$ cat config.mk
export PLATFORM = ihp-sg13g2
export DESIGN_NAME = icode_count_ctrl
export DESIGN_NICKNAME = d
export VERILOG_FILES = /design/src/rtl/icode_count_ctrl.sv
export SDC_FILE = /design/constraint.sdc
export NUM_CORES = 1
export LEC_CHECK = 0
export CORE_AREA = 17 17 80 83
export DETAILED_ROUTE_END_ITERATION = 6
export DIE_AREA = 0 0 97 100
export DONT_BUFFER_PORTS = 1
export GPL_ROUTABILITY_DRIVEN = 0
export HOLD_SLACK_MARGIN = 0.06
export PLACE_DENSITY = 0.66
export SYNTH_ARGS = -nofsm -noshare
export SYNTH_HDL_FRONTEND = slang
export SYNTH_SLANG_ARGS = --single-unit
$ cat constraint.sdc
create_clock -name clock_i -period 1.05 [get_ports clock_i]
set_input_delay 0.0525 -clock clock_i [delete_from_list [all_inputs] [get_ports clock_i]]
set_output_delay 0.0525 -clock clock_i [all_outputs]
set_load 0.01 [all_outputs]
$ cat src/rtl/icode_count_ctrl.sv
// Instruction-code counter control: clears the count table, arbitrates two requesters
// onto a 1-cycle-latency issue stream, and on request drains the datapath and reads the table out.
module icode_count_ctrl #(
  parameter int ICODESIZE    = 4,
  parameter int COUNTBITS    = 4,
  parameter int DRAIN_CYCLES = 4
) (
  input  logic                 clock_i,
  input  logic                 reset_ni,
  input  logic                 req0_valid_i,
  input  logic [ICODESIZE-1:0] req0_icode_i,
  output logic                 req0_ready_o,
  input  logic                 req1_valid_i,
  input  logic [ICODESIZE-1:0] req1_icode_i,
  output logic                 req1_ready_o,
  input  logic                 dump_req_i,
  output logic                 busy_o,
  output logic                 iss_valid_o,
  output logic [ICODESIZE-1:0] iss_icode_o,
  output logic [ICODESIZE-1:0] mem_addr_o,
  output logic                 mem_we_o,
  output logic [COUNTBITS-1:0] mem_wdata_o,
  input  logic [COUNTBITS-1:0] mem_rdata_i,
  output logic                 dump_valid_o,
  output logic [ICODESIZE-1:0] dump_addr_o,
  output logic [COUNTBITS-1:0] dump_data_o,
  output logic                 dump_done_o
);

  localparam int DCW = (DRAIN_CYCLES > 1) ? $clog2(DRAIN_CYCLES) : 1;
  localparam logic [DCW-1:0]       DRAIN_LAST = DCW'(DRAIN_CYCLES - 1);
  localparam logic [ICODESIZE-1:0] ADDR_LAST  = '1;

  typedef enum logic [1:0] {
    CLEAR,
    RUN,
    DRAIN,
    DUMP
  } state_e;

  state_e               state_q;
  logic [ICODESIZE-1:0] addr_q;
  logic [ICODESIZE-1:0] addr_d;
  logic [DCW-1:0]       drain_q;
  logic                 ptr_q;
  logic                 iss_valid_q;
  logic [ICODESIZE-1:0] iss_icode_q;
  logic                 dump_valid_q;
  logic [ICODESIZE-1:0] dump_addr_q;
  logic                 dump_done_q;
  logic                 arb_en;
  logic                 gnt0;
  logic                 gnt1;

  // ptr_q == 0 points at req0; a lone requester wins regardless of the pointer.
  assign arb_en = (state_q == RUN) && !dump_req_i;
  assign gnt0   = arb_en && req0_valid_i && (!req1_valid_i || !ptr_q);
  assign gnt1   = arb_en && req1_valid_i && (!req0_valid_i ||  ptr_q);
  assign addr_d = addr_q + 1'b1;

  always_ff @(posedge clock_i or negedge reset_ni) begin
    if (!reset_ni) begin
      state_q      <= CLEAR;
      addr_q       <= '0;
      drain_q      <= '0;
      ptr_q        <= 1'b0;
      iss_valid_q  <= 1'b0;
      iss_icode_q  <= '0;
      dump_valid_q <= 1'b0;
      dump_addr_q  <= '0;
      dump_done_q  <= 1'b0;
    end else begin
      iss_valid_q  <= gnt0 | gnt1;
      iss_icode_q  <= gnt0 ? req0_icode_i : (gnt1 ? req1_icode_i : '0);
      dump_valid_q <= 1'b0;
      dump_addr_q  <= '0;
      dump_done_q  <= 1'b0;
      if (gnt0) begin
        ptr_q <= 1'b1;
      end else if (gnt1) begin
        ptr_q <= 1'b0;
      end

      case (state_q)
        CLEAR: begin
          addr_q <= addr_d;
          if (addr_q == ADDR_LAST) begin
            state_q <= RUN;
          end
        end
        RUN: begin
          if (dump_req_i) begin
            state_q <= DRAIN;
            drain_q <= '0;
          end
        end
        DRAIN: begin
          if (drain_q == DRAIN_LAST) begin
            state_q <= DUMP;
            addr_q  <= '0;
          end else begin
            drain_q <= drain_q + 1'b1;
          end
        end
        DUMP: begin
          // The cycle after the last address only presents the final beat.
          if (dump_done_q) begin
            state_q <= RUN;
          end else begin
            dump_valid_q <= 1'b1;
            dump_addr_q  <= addr_q;
            dump_done_q  <= (addr_q == ADDR_LAST);
            addr_q       <= addr_d;
          end
        end
        default: state_q <= CLEAR;
      endcase
    end
  end

  assign req0_ready_o = gnt0;
  assign req1_ready_o = gnt1;
  assign busy_o       = (state_q != RUN);
  assign iss_valid_o  = iss_valid_q;
  assign iss_icode_o  = iss_icode_q;
  assign mem_addr_o   = addr_q;
  assign mem_we_o     = (state_q == CLEAR);
  assign mem_wdata_o  = '0;
  // Table read data returns one cycle after the address, aligned with the registered beat.
  assign dump_valid_o = dump_valid_q;
  assign dump_addr_o  = dump_addr_q;
  assign dump_data_o  = dump_valid_q ? mem_rdata_i : '0;
  assign dump_done_o  = dump_done_q;

endmodule

==> results.md, run 1 <==
- Max-cap violation count: 0
- Placement Rows: 16
- Pre-antenna DRT Iters: 4
- First-pass GRT wire length: 5180 um
- Worst IR Drop VDD: 15700 uV
- Rel. slew slack: 0.909
- Max Slew Vio Count: 0
- NetSw: 0.720 mW
- Root buffer cell: buf_2
- Reg-to-reg slack, setup: 0.08 ns
- Comb power frac: 0.300
- Syn-to-layout area delta: 16.7%
- Clock transition at the registers of the reported paths: 0.06 ns
- Drt wl/cell: 25.3 um
- Total negative slack: 0 ns
- Tot Pwr: 2.54 mW
- Antenna Cells: 0
- Die footprint: 0.00970 mm2
- Placed Cells: 115
- Critical Path Sink: req1_ready_o
- DP HPWL: 2620 um
- Slew @ Worst Pin: 0.228 ns
- FF-to-FF path depth: 5
- Initial DRC count: 62
- CTS tree: done
- Status: finished, final reports clean
- Commonest cells in the synthesized netlist: dfrbpq_1 (20), o21ai_1 (11), inv_1 (10), nand2_1 (10), and2_1 (8)
- Achievable Freq: 1020 MHz
- Share of the yosys chip area belonging to registers: 0.534
- Gr usage total: 0.0507
- Antenna violations before repair: 0
- Cell-internal power: 1.82 mW
- Setup CP Type: register to output port
- Final setup fails: 0
- Leakage power: 114 nW
- DR DRC count: 0
- Setup clock skew after layout: 0.0140 ns
- Ranking of synthesized cells by area: dfrbpq_1 (53%), o21ai_1 (5.4%), and2_1 (4.0%)
- Final Instance Area: 0.00214 mm2
- Sequential share of power: 0.601
- N_taps: 0
- RR Endpoint: iss_icode_o[2]
- Via count: 792
- Core Footprint: 0.00377 mm2
- Cell type with the largest total area after synthesis: dfrbpq_1
- Crit path required time: 1.00 ns
- Global route overflow: 0
- Number of port buffers: 0
- Clk Latency, worst-skew pair: 0.19 ns
- Largest net degree at the start of global routing: 21
- Final worst-path cycle share: 0.934
- Yosys cell types: 28
- DR vias/cell: 5.74
- CP Capture Type: output port
- Starting Density: 0.486
- Number of routed nets with antenna violations: 0
- Cell count after synthesis: 111
- Nets: 157
- Cell area after synthesis: 0.00183 mm2
- Fill cells: 207
- Maximum clock insertion buffer count: 2
- Max-fanout violation count: 0
- DP Area: 0.00184 mm2
- Worst Setup SP: state_q[1]
- Final hold slack: 0.0851 ns
- Vias in the first global route: 768
- Count leader, synth: dfrbpq_1
- Final hold vios: 0
- RR Startpoint: state_q[1]
- #FFs+latches synth: 20
- Total CTS buffers: 5
- Post-synth top area share: 0.534
- CTS H-tree depth: 2
- Die width: 97 um
- Clk sinks: 20
- Non-filler cells, final: 138
- Crit start category: register
- Dominant synthesized flop cell: dfrbpq_1
- Sw Share: 0.283
- Share of layout cells above drive strength 1: 0.0797
- Worst Path Arrival: 0.93 ns
- Hold Crit Class: primary input to register
- Final min period: 0.980 ns
- Clock power frac: 0.099
- Syn avg cell area: 16.5 um2
- WL final: 3490 um
- Largest fanout on the critical path: 7
- Pwr Density: 1190 mW/mm2
- Die Span Y: 100 um
- Ports: 44
- Synthesis Warnings: 1
-- power groups by stage --
stage	Combinational (mW)	Sequential (mW)	Clock, mW
after floorplan	0.589	1.53	0
after global placement	0.685	1.54	0
after detailed placement	0.700	1.55	0
after CTS	0.745	1.53	0.258
after global routing	0.852	1.55	0.289
final	0.763	1.53	0.251
-- kinds of logic after synthesis --
group,count (synthesis),synth area share
other cells,1,0.00396
flops,20,0.534
compound gates,22,0.119
buf+inv,19,0.0791
mux,4,0.0396
simple gates,44,0.217
xor+xnor,1,0.00791
-- how the worst min path moves through the flow --
stage	start	to	slack, ns	cells after the start
finish	dump_req_i	state_q[1]	0.09	3
floorplan	reset_ni	drain_q[0]	0.15	0
detailed placement	req1_icode_i[1]	iss_icode_o[1]	0.15	2
CTS	req1_valid_i	iss_icode_o[1]	0.07	4
global placement	req1_icode_i[3]	iss_icode_o[3]	0.15	2
global route	dump_req_i	state_q[0]	0.09	3
-- worst max-delay path, stage by stage, from the launching register on --
cell,delay (ns)
dfrbpq_1,0.23
nand2b_2,0.18
nor4_2,0.21
buf_1,0.14
-- per-layer routing --
metal	wire length [um]	track usage
Metal3	1590	0.0775
Metal2	1880	0.134
Metal5	0	0
Metal4	29	0
-- area by class of cell --
class                   count  area (um2)  area share
flip-flops and latches     20         980       0.458
multi-input cells          71         702       0.328
repair buffers             27         323       0.151
inverters                  11        61.7      0.0288
clock buffers               5        45.4      0.0212
tie cells                   4        29.0      0.0136
-- cells in the final DEF (no fill, tap or decap), types with 2 or more instances in the layout --
cell,instances
dfrbpq_1,20
dlygate4sd3_1,13
buf_1,12
o21ai_1,11
nand2_1,10
inv_1,10
and2_1,8
nor2_1,7
a21oi_1,6
buf_2,6
nand3_1,5
nor2b_1,4
mux2_1,4
tielo,4
a21o_1,3
nand2b_1,2
nor4_1,2
-- metrics by stage --
step | setup WS, ns | util
floorplan | 0.210 | -
CTS | 0.0106 | 0.551
global placement | 0.110 | 0.487
detailed placement | 0.0611 | 0.487
finish | 0.0695 | 0.567
global route | -0.00524 | 0.567
-- flip-flops by register name, indices dropped and copies added (netlist names) --
name	flops
drain_q	2
dump_addr_o	4
dump_done_o	1
dump_valid_o	1
iss_icode_o	4
iss_valid_o	1
mem_addr_o	4
ptr_q	1
state_q	2
-- timing repair --
item,in CTS,in global routing
hold endpoints to repair,26,1
gates resized for setup,0,1
setup endpoints to repair,0,8
hold buffers,12,1
setup buffers,0,2
Power figures use the tool's default switching activity.
==> run 2: changes to the inputs <==
Settings changed: PLACE_DENSITY 0.66 to 0.69.
Clock period 1.05 ns to 0.9 ns, I/O delays scaled along.
==> run 2 against run 1 <==
Compared with the run above: the run now ends with setup timing unresolved; clock skew down 0.0061 ns; global-route usage up 0.71 points; first-iteration DRC count up 100%; critical path depth up 2; worst hold slack worse by 0.020 ns; core utilization up 3.5 points; cell area up 6.1%; largest power group unchanged.
==> results.md, run 2 (synthesis results as in run 1) <==
- Via count: 912
- Achievable Freq: 1090 MHz
- RR Startpoint: state_q[1]
- Syn-to-layout area delta: 23.8%
- Number of routed nets with antenna violations: 0
- WL Metal3: 1620 um
- Nets: 168
- CP Capture Type: register
- Antenna violations before repair: 0
- Starting Density: 0.486
- Status: finished with violations
- Hold Path Stages: 3
- Die Span Y: 100 um
- Final setup fails: 5
- Core Footprint: 0.00377 mm2
- Crit start category: register
- Drt wl/cell: 27.1 um
- Pre-antenna DRT Iters: 4
- Clock transition at the registers of the reported paths: 0.06 ns
- Metal4 wire len: 185 um
- Root buffer cell: buf_2
- Final core utilization: 0.602
- Die width: 97 um
- Worst Path Arrival: 0.98 ns
- Worst IR Drop VDD: 7380 uV
- Global route overflow: 0
- Placement Rows: 16
- First-pass GRT wire length: 5700 um
- RR Endpoint: iss_icode_o[0]
- WL final: 4040 um
- Fill cells: 202
- Final worst slack: -0.0159 ns
- Number of port buffers: 0
- Pwr Density: 1360 mW/mm2
- Largest net degree at the start of global routing: 21
- Pre-CTS WS: -0.0106 ns
- Initial DRC count: 126
- Max-cap violation count: 0
- Ports: 44
- Die footprint: 0.00970 mm2
- Failing checks: setup timing
- Rel. slew slack: 0.906
- Final Instance Area: 0.00227 mm2
- Max Slew Vio Count: 0
- Share of layout cells above drive strength 1: 0.174
- DP Area: 0.00187 mm2
- Leakage power: 107 nW
- Reg-to-reg slack, setup: -0.02 ns
- Slew @ Worst Pin: 0.236 ns
- FF-to-FF path depth: 5
- DR vias/cell: 6.12
- Crit path required time: 0.96 ns
- Final worst-path cycle share: 1.02
- DP HPWL: 2750 um
- Max-fanout violation count: 0
- Clk sinks: 20
- Total negative slack: -0.0435 ns
- Maximum clock insertion buffer count: 2
- Gr usage total: 0.0578
- DR top layer: Metal5
- CTS H-tree depth: 2
- Most frequent cells in the layout: dfrbpq_1 (19), buf_1 (19), dlygate4sd3_1 (12)
- Worst Hold End: state_q[0]
- DR DRC count: 0
- Total CTS buffers: 5
- Hold_sp: dump_req_i
- Setup clock skew after layout: 0.00790 ns
- Largest fanout on the critical path: 4
- Setup CP Type: register to register
- Vias in the first global route: 838
- CTS tree: done
- Tot Pwr: 3.09 mW
- WL Metal2: 2230 um
- Final hold vios: 0
- Hold Crit Class: primary input to register
- RSZ-0062 raised after global routing: true
- Final min period: 0.916 ns
- Antenna Cells: 0
- Clk Latency, worst-skew pair: 0.20 ns
- N_taps: 0
==> run 2: cell types whose count changed in the layout (fill, tap and decap cells not counted), moves of 4 or more <==
cell     before  now
nand2_1      10    6
nand2_2       0    4
buf_1        12   19
buf_2         6   11
==> run 2: area by class of cell <==
| cell class | count | area, um2 | area share |
|---|---|---|---|
| clock buffer | 5 | 45.4 | 0.0200 |
| inverter | 11 | 63.5 | 0.0280 |
| sequential | 20 | 982 | 0.432 |
| tie | 4 | 29.0 | 0.0128 |
| multi-input combinational | 71 | 740 | 0.326 |
| timing repair buffer | 38 | 412 | 0.181 |
==> run 2: worst max-delay path by stage <==
stage                     startpoint             end  slack, ns  cells after the start
final                     state_q[1]  iss_icode_o[0]      -0.02                      5
after global routing      state_q[1]    req0_ready_o      -0.05                      5
after CTS                 state_q[1]    req0_ready_o      0.009                      5
after detailed placement  state_q[0]  iss_icode_o[0]      -0.01                      4
after global placement    state_q[0]  iss_icode_o[3]       0.04                      4
after floorplan           state_q[0]           ptr_q       0.06                      6
==> run 2: worst max-delay path, stage by stage, from the launching register on <==
cell and delay (ns):
dfrbpq_1 0.19, nand2b_2 0.13, nor4_2 0.19, buf_2 0.17
nand2_2 0.06, o21ai_1 0.04
==> run 2: per-layer routing <==
layer	up-vias	GRT usage
Metal1	452	-
Metal2	422	0.169
Metal3	36	0.0767
Metal4	2	0
Metal5	-	0
==> run 2: timing repair <==
action,CTS,global route
hold buffers,12,0
setup buffers,4,6
cloned,0,0
endpoints found under the hold margin,26,0
endpoints found under the setup margin,7,14
resized for setup,2,13
pin swaps,2,9
==> run 2: through the flow <==
stage	hold WS, ns	std cells
after global routing	0.0643	149
after detailed placement	0.150	119
after CTS	0.0643	140
after floorplan	0.134	114
final	0.0652	149
after global placement	0.148	119
==> run 2: report_power, final <==
part           total [mW]  switching, mW  internal [mW]
Combinational        1.03          0.550          0.479
Clock               0.289          0.178          0.110
Sequential           1.77          0.155           1.62
Total                3.09          0.883           2.21
==> run 3: changes to the inputs <==
Settings changed: ABC_AREA from default to 1, PLACE_DENSITY 0.69 to 0.66.
==> run 3 against run 2 <==
Compared with the run above: register-to-register slack better by 0.09 ns; the run now ends clean; clock power fell by 1%; synthesized cell count is 3.6% higher; critical path depth unchanged; via count shrank 17%; sequential cell count unchanged; fmax increased by 6.1%; wire length fell by 20%; worst hold slack improved by 0.042 ns.
==> results.md, run 3 <==
- Most common cell after layout, fill and taps aside: nand2_1
- Most frequent cells in the layout: nand2_1 (24), inv_1 (18), dfrbpq_1 (18)
- Share of layout cells above drive strength 1: 0.156
- Leakage power: 117 nW
- Slowest cell on the critical path: dfrbpq_2
- Placed Cells: 121
- Share of the yosys chip area belonging to registers: 0.567
- Final hold slack: 0.108 ns
- Status: finished, final reports clean
- Maximum clock insertion buffer count: 2
- Number of routed nets with antenna violations: 0
- Antenna Cells: 0
- Synthesis Warnings: 1
- Crit path top cell by count: nor2_2
- Total negative slack: 0 ns
- RSZ-0062 raised after global routing: true
- First-pass GRT wire length: 4650 um
- Cell area after synthesis: 0.00173 mm2
- GRT Max-Usage Layer: Metal2
- Starting Density: 0.458
- Die footprint: 0.00970 mm2
- Slew @ Worst Pin: 0.222 ns
- Die Span Y: 100 um
- Pwr Density: 1460 mW/mm2
- Hold Crit Class: primary input to register
- Setup CP Type: register to output port
- DP HPWL: 2340 um
- Ports: 44
- Achievable Freq: 1160 MHz
- Root buffer cell: buf_2
- Syn-to-layout area delta: 19.9%
- NetSw: 0.886 mW
- Sequential share of power: 0.603
- Commonest cells in the synthesized netlist: nand2_1 (25), dfrbpq_1 (20), inv_1 (19)
- Clk sinks: 20
- Initial DRC count: 22
- Cell-internal power: 2.15 mW
- Nets: 166
- Metal2 GRT Util: 0.128
- Placement Rows: 16
- CP Capture Type: output port
- Crit start category: register
- DR vias/cell: 5.15
- Via count: 757
- Cell type with the largest total area after synthesis: dfrbpq_1
- Max-fanout violation count: 0
- Final worst-path cycle share: 0.959
- Global routing usage on Metal4: 0
- WL final: 3220 um
- Clock transition at the registers of the reported paths: 0.06 ns
- Cell count after synthesis: 115
- Slowest cell delay on critical path: 0.24 ns
- Metal3 Resource Use GR: 0.0687
- Final min period: 0.863 ns
- Largest net degree at the start of global routing: 21
- Max Slew Vio Count: 0
- Critical Path, Cell by Cell: inv_4 > nor2_2 > nand2_2 > nor2_2 > buf_2
- #FFs+latches synth: 20
- Antenna violations before repair: 0
- CTS tree: done
- Largest fanout on the critical path: 6
- DR DRC count: 0
- Clk Latency, worst-skew pair: 0.19 ns
- Die width: 97 um
- Drt wl/cell: 21.9 um
- N_taps: 0
- Clock power frac: 0.094
- Gr usage total: 0.0469
- Dominant synthesized flop cell: dfrbpq_1
- Worst Path Arrival: 0.82 ns
- Worst IR Drop VDD: 16000 uV
- Ranking of synthesized cells by area: dfrbpq_1 (57%), nand2_1 (10%), inv_1 (6.0%)
- Count leader, synth: nand2_1
- Global route overflow: 0
- Syn avg cell area: 15.0 um2
- Vias in the first global route: 740
- Max-cap violation count: 0
- Sw Share: 0.292
- CTS H-tree depth: 2
- Final setup fails: 0
- Non-filler cells, final: 147
- Rel. slew slack: 0.911
- Core Footprint: 0.00377 mm2
- Yosys cell types: 19
- Comb power frac: 0.303
- Tot Pwr: 3.03 mW
- Post-synth top area share: 0.567
- Number of port buffers: 0
- Pre-antenna DRT Iters: 4
- Crit path required time: 0.85 ns
- Final hold vios: 0
- Total CTS buffers: 5
- Final core utilization: 0.550
- Setup clock skew after layout: 0.00916 ns
[run 3: cell types whose count changed after synthesis, sizes merged, moves of 4 or more]
cell,change
mux2,-4
and2,-7
nand3,-4
nor2,+7
o21ai,-6
nor3,+4
buf,-4
inv,+11
nand2,+18
[run 3: final cells by class]
cell class | instances | area, um2
tie | 4 | 29.0
inverter | 22 | 134
clock buffer | 5 | 45.4
multi-input combinational | 68 | 584
sequential | 20 | 983
timing repair buffer | 28 | 298
fill | 219 | 1700
[run 3: cells by family after synthesis]
family,after synthesis,share of synthesized area
other cells,1,0.00420
simple gates,53,0.254
xor+xnor,1,0.00839
buf+inv,26,0.0934
compound gates,14,0.0735
flops,20,0.567
[run 3: power groups by stage]
stage / Combinational, mW / Sequential (mW) / Clock [mW]
5_1_grt: 1.05 / 1.85 / 0.337
2_1_floorplan: 0.583 / 1.87 / 0
4_1_cts: 0.879 / 1.83 / 0.296
3_5_place_dp: 0.835 / 1.84 / 0
3_3_place_gp: 0.817 / 1.84 / 0
6_report: 0.918 / 1.83 / 0.285
[run 3: worst paths after layout]
check	end	slack, ns	start	cells past startpoint
setup reg to reg	iss_icode_o[0]	0.07	state_q[1]	6
setup / recovery	req0_ready_o	0.04	state_q[0]	5
hold reg to reg	drain_q[1]	0.29	drain_q[1]	2
min in group asynchronous	iss_icode_o[2]	0.53	reset_ni	2
hold / removal	iss_icode_o[3]	0.11	req1_valid_i	5
max in group asynchronous	dump_addr_o[2]	0.07	reset_ni	3
[run 3: critical path: cells and delay by family, from the launching register on]
family	cells	cell delay (ns)
simple gates	3	0.22
flops	1	0.24
buf+inv	2	0.16
[run 3: per-stage QoR]
| step | setup WS, ns | area (um2) |
|---|---|---|
| after global placement | 0.105 | 1770 |
| after floorplan | 0.148 | 1750 |
| after CTS | 0.00546 | 1990 |
| after global routing | -0.0137 | 2070 |
| final | 0.0368 | 2070 |
| after detailed placement | 0.0908 | 1770 |
[run 3: metal layers]
metal | wire [um] | part of all wire
Metal2 | 1680 | 0.52
Metal3 | 1420 | 0.44
Metal4 | 112 | 0.035
Metal5 | 0 | 0
[run 3: timing repair]
item,CTS,global route
hold buffers,10,0
endpoints found under the setup margin,2,2
hold endpoints to repair,28,0
gates resized for setup,3,3
setup buffers,1,7
pin swaps,1,3
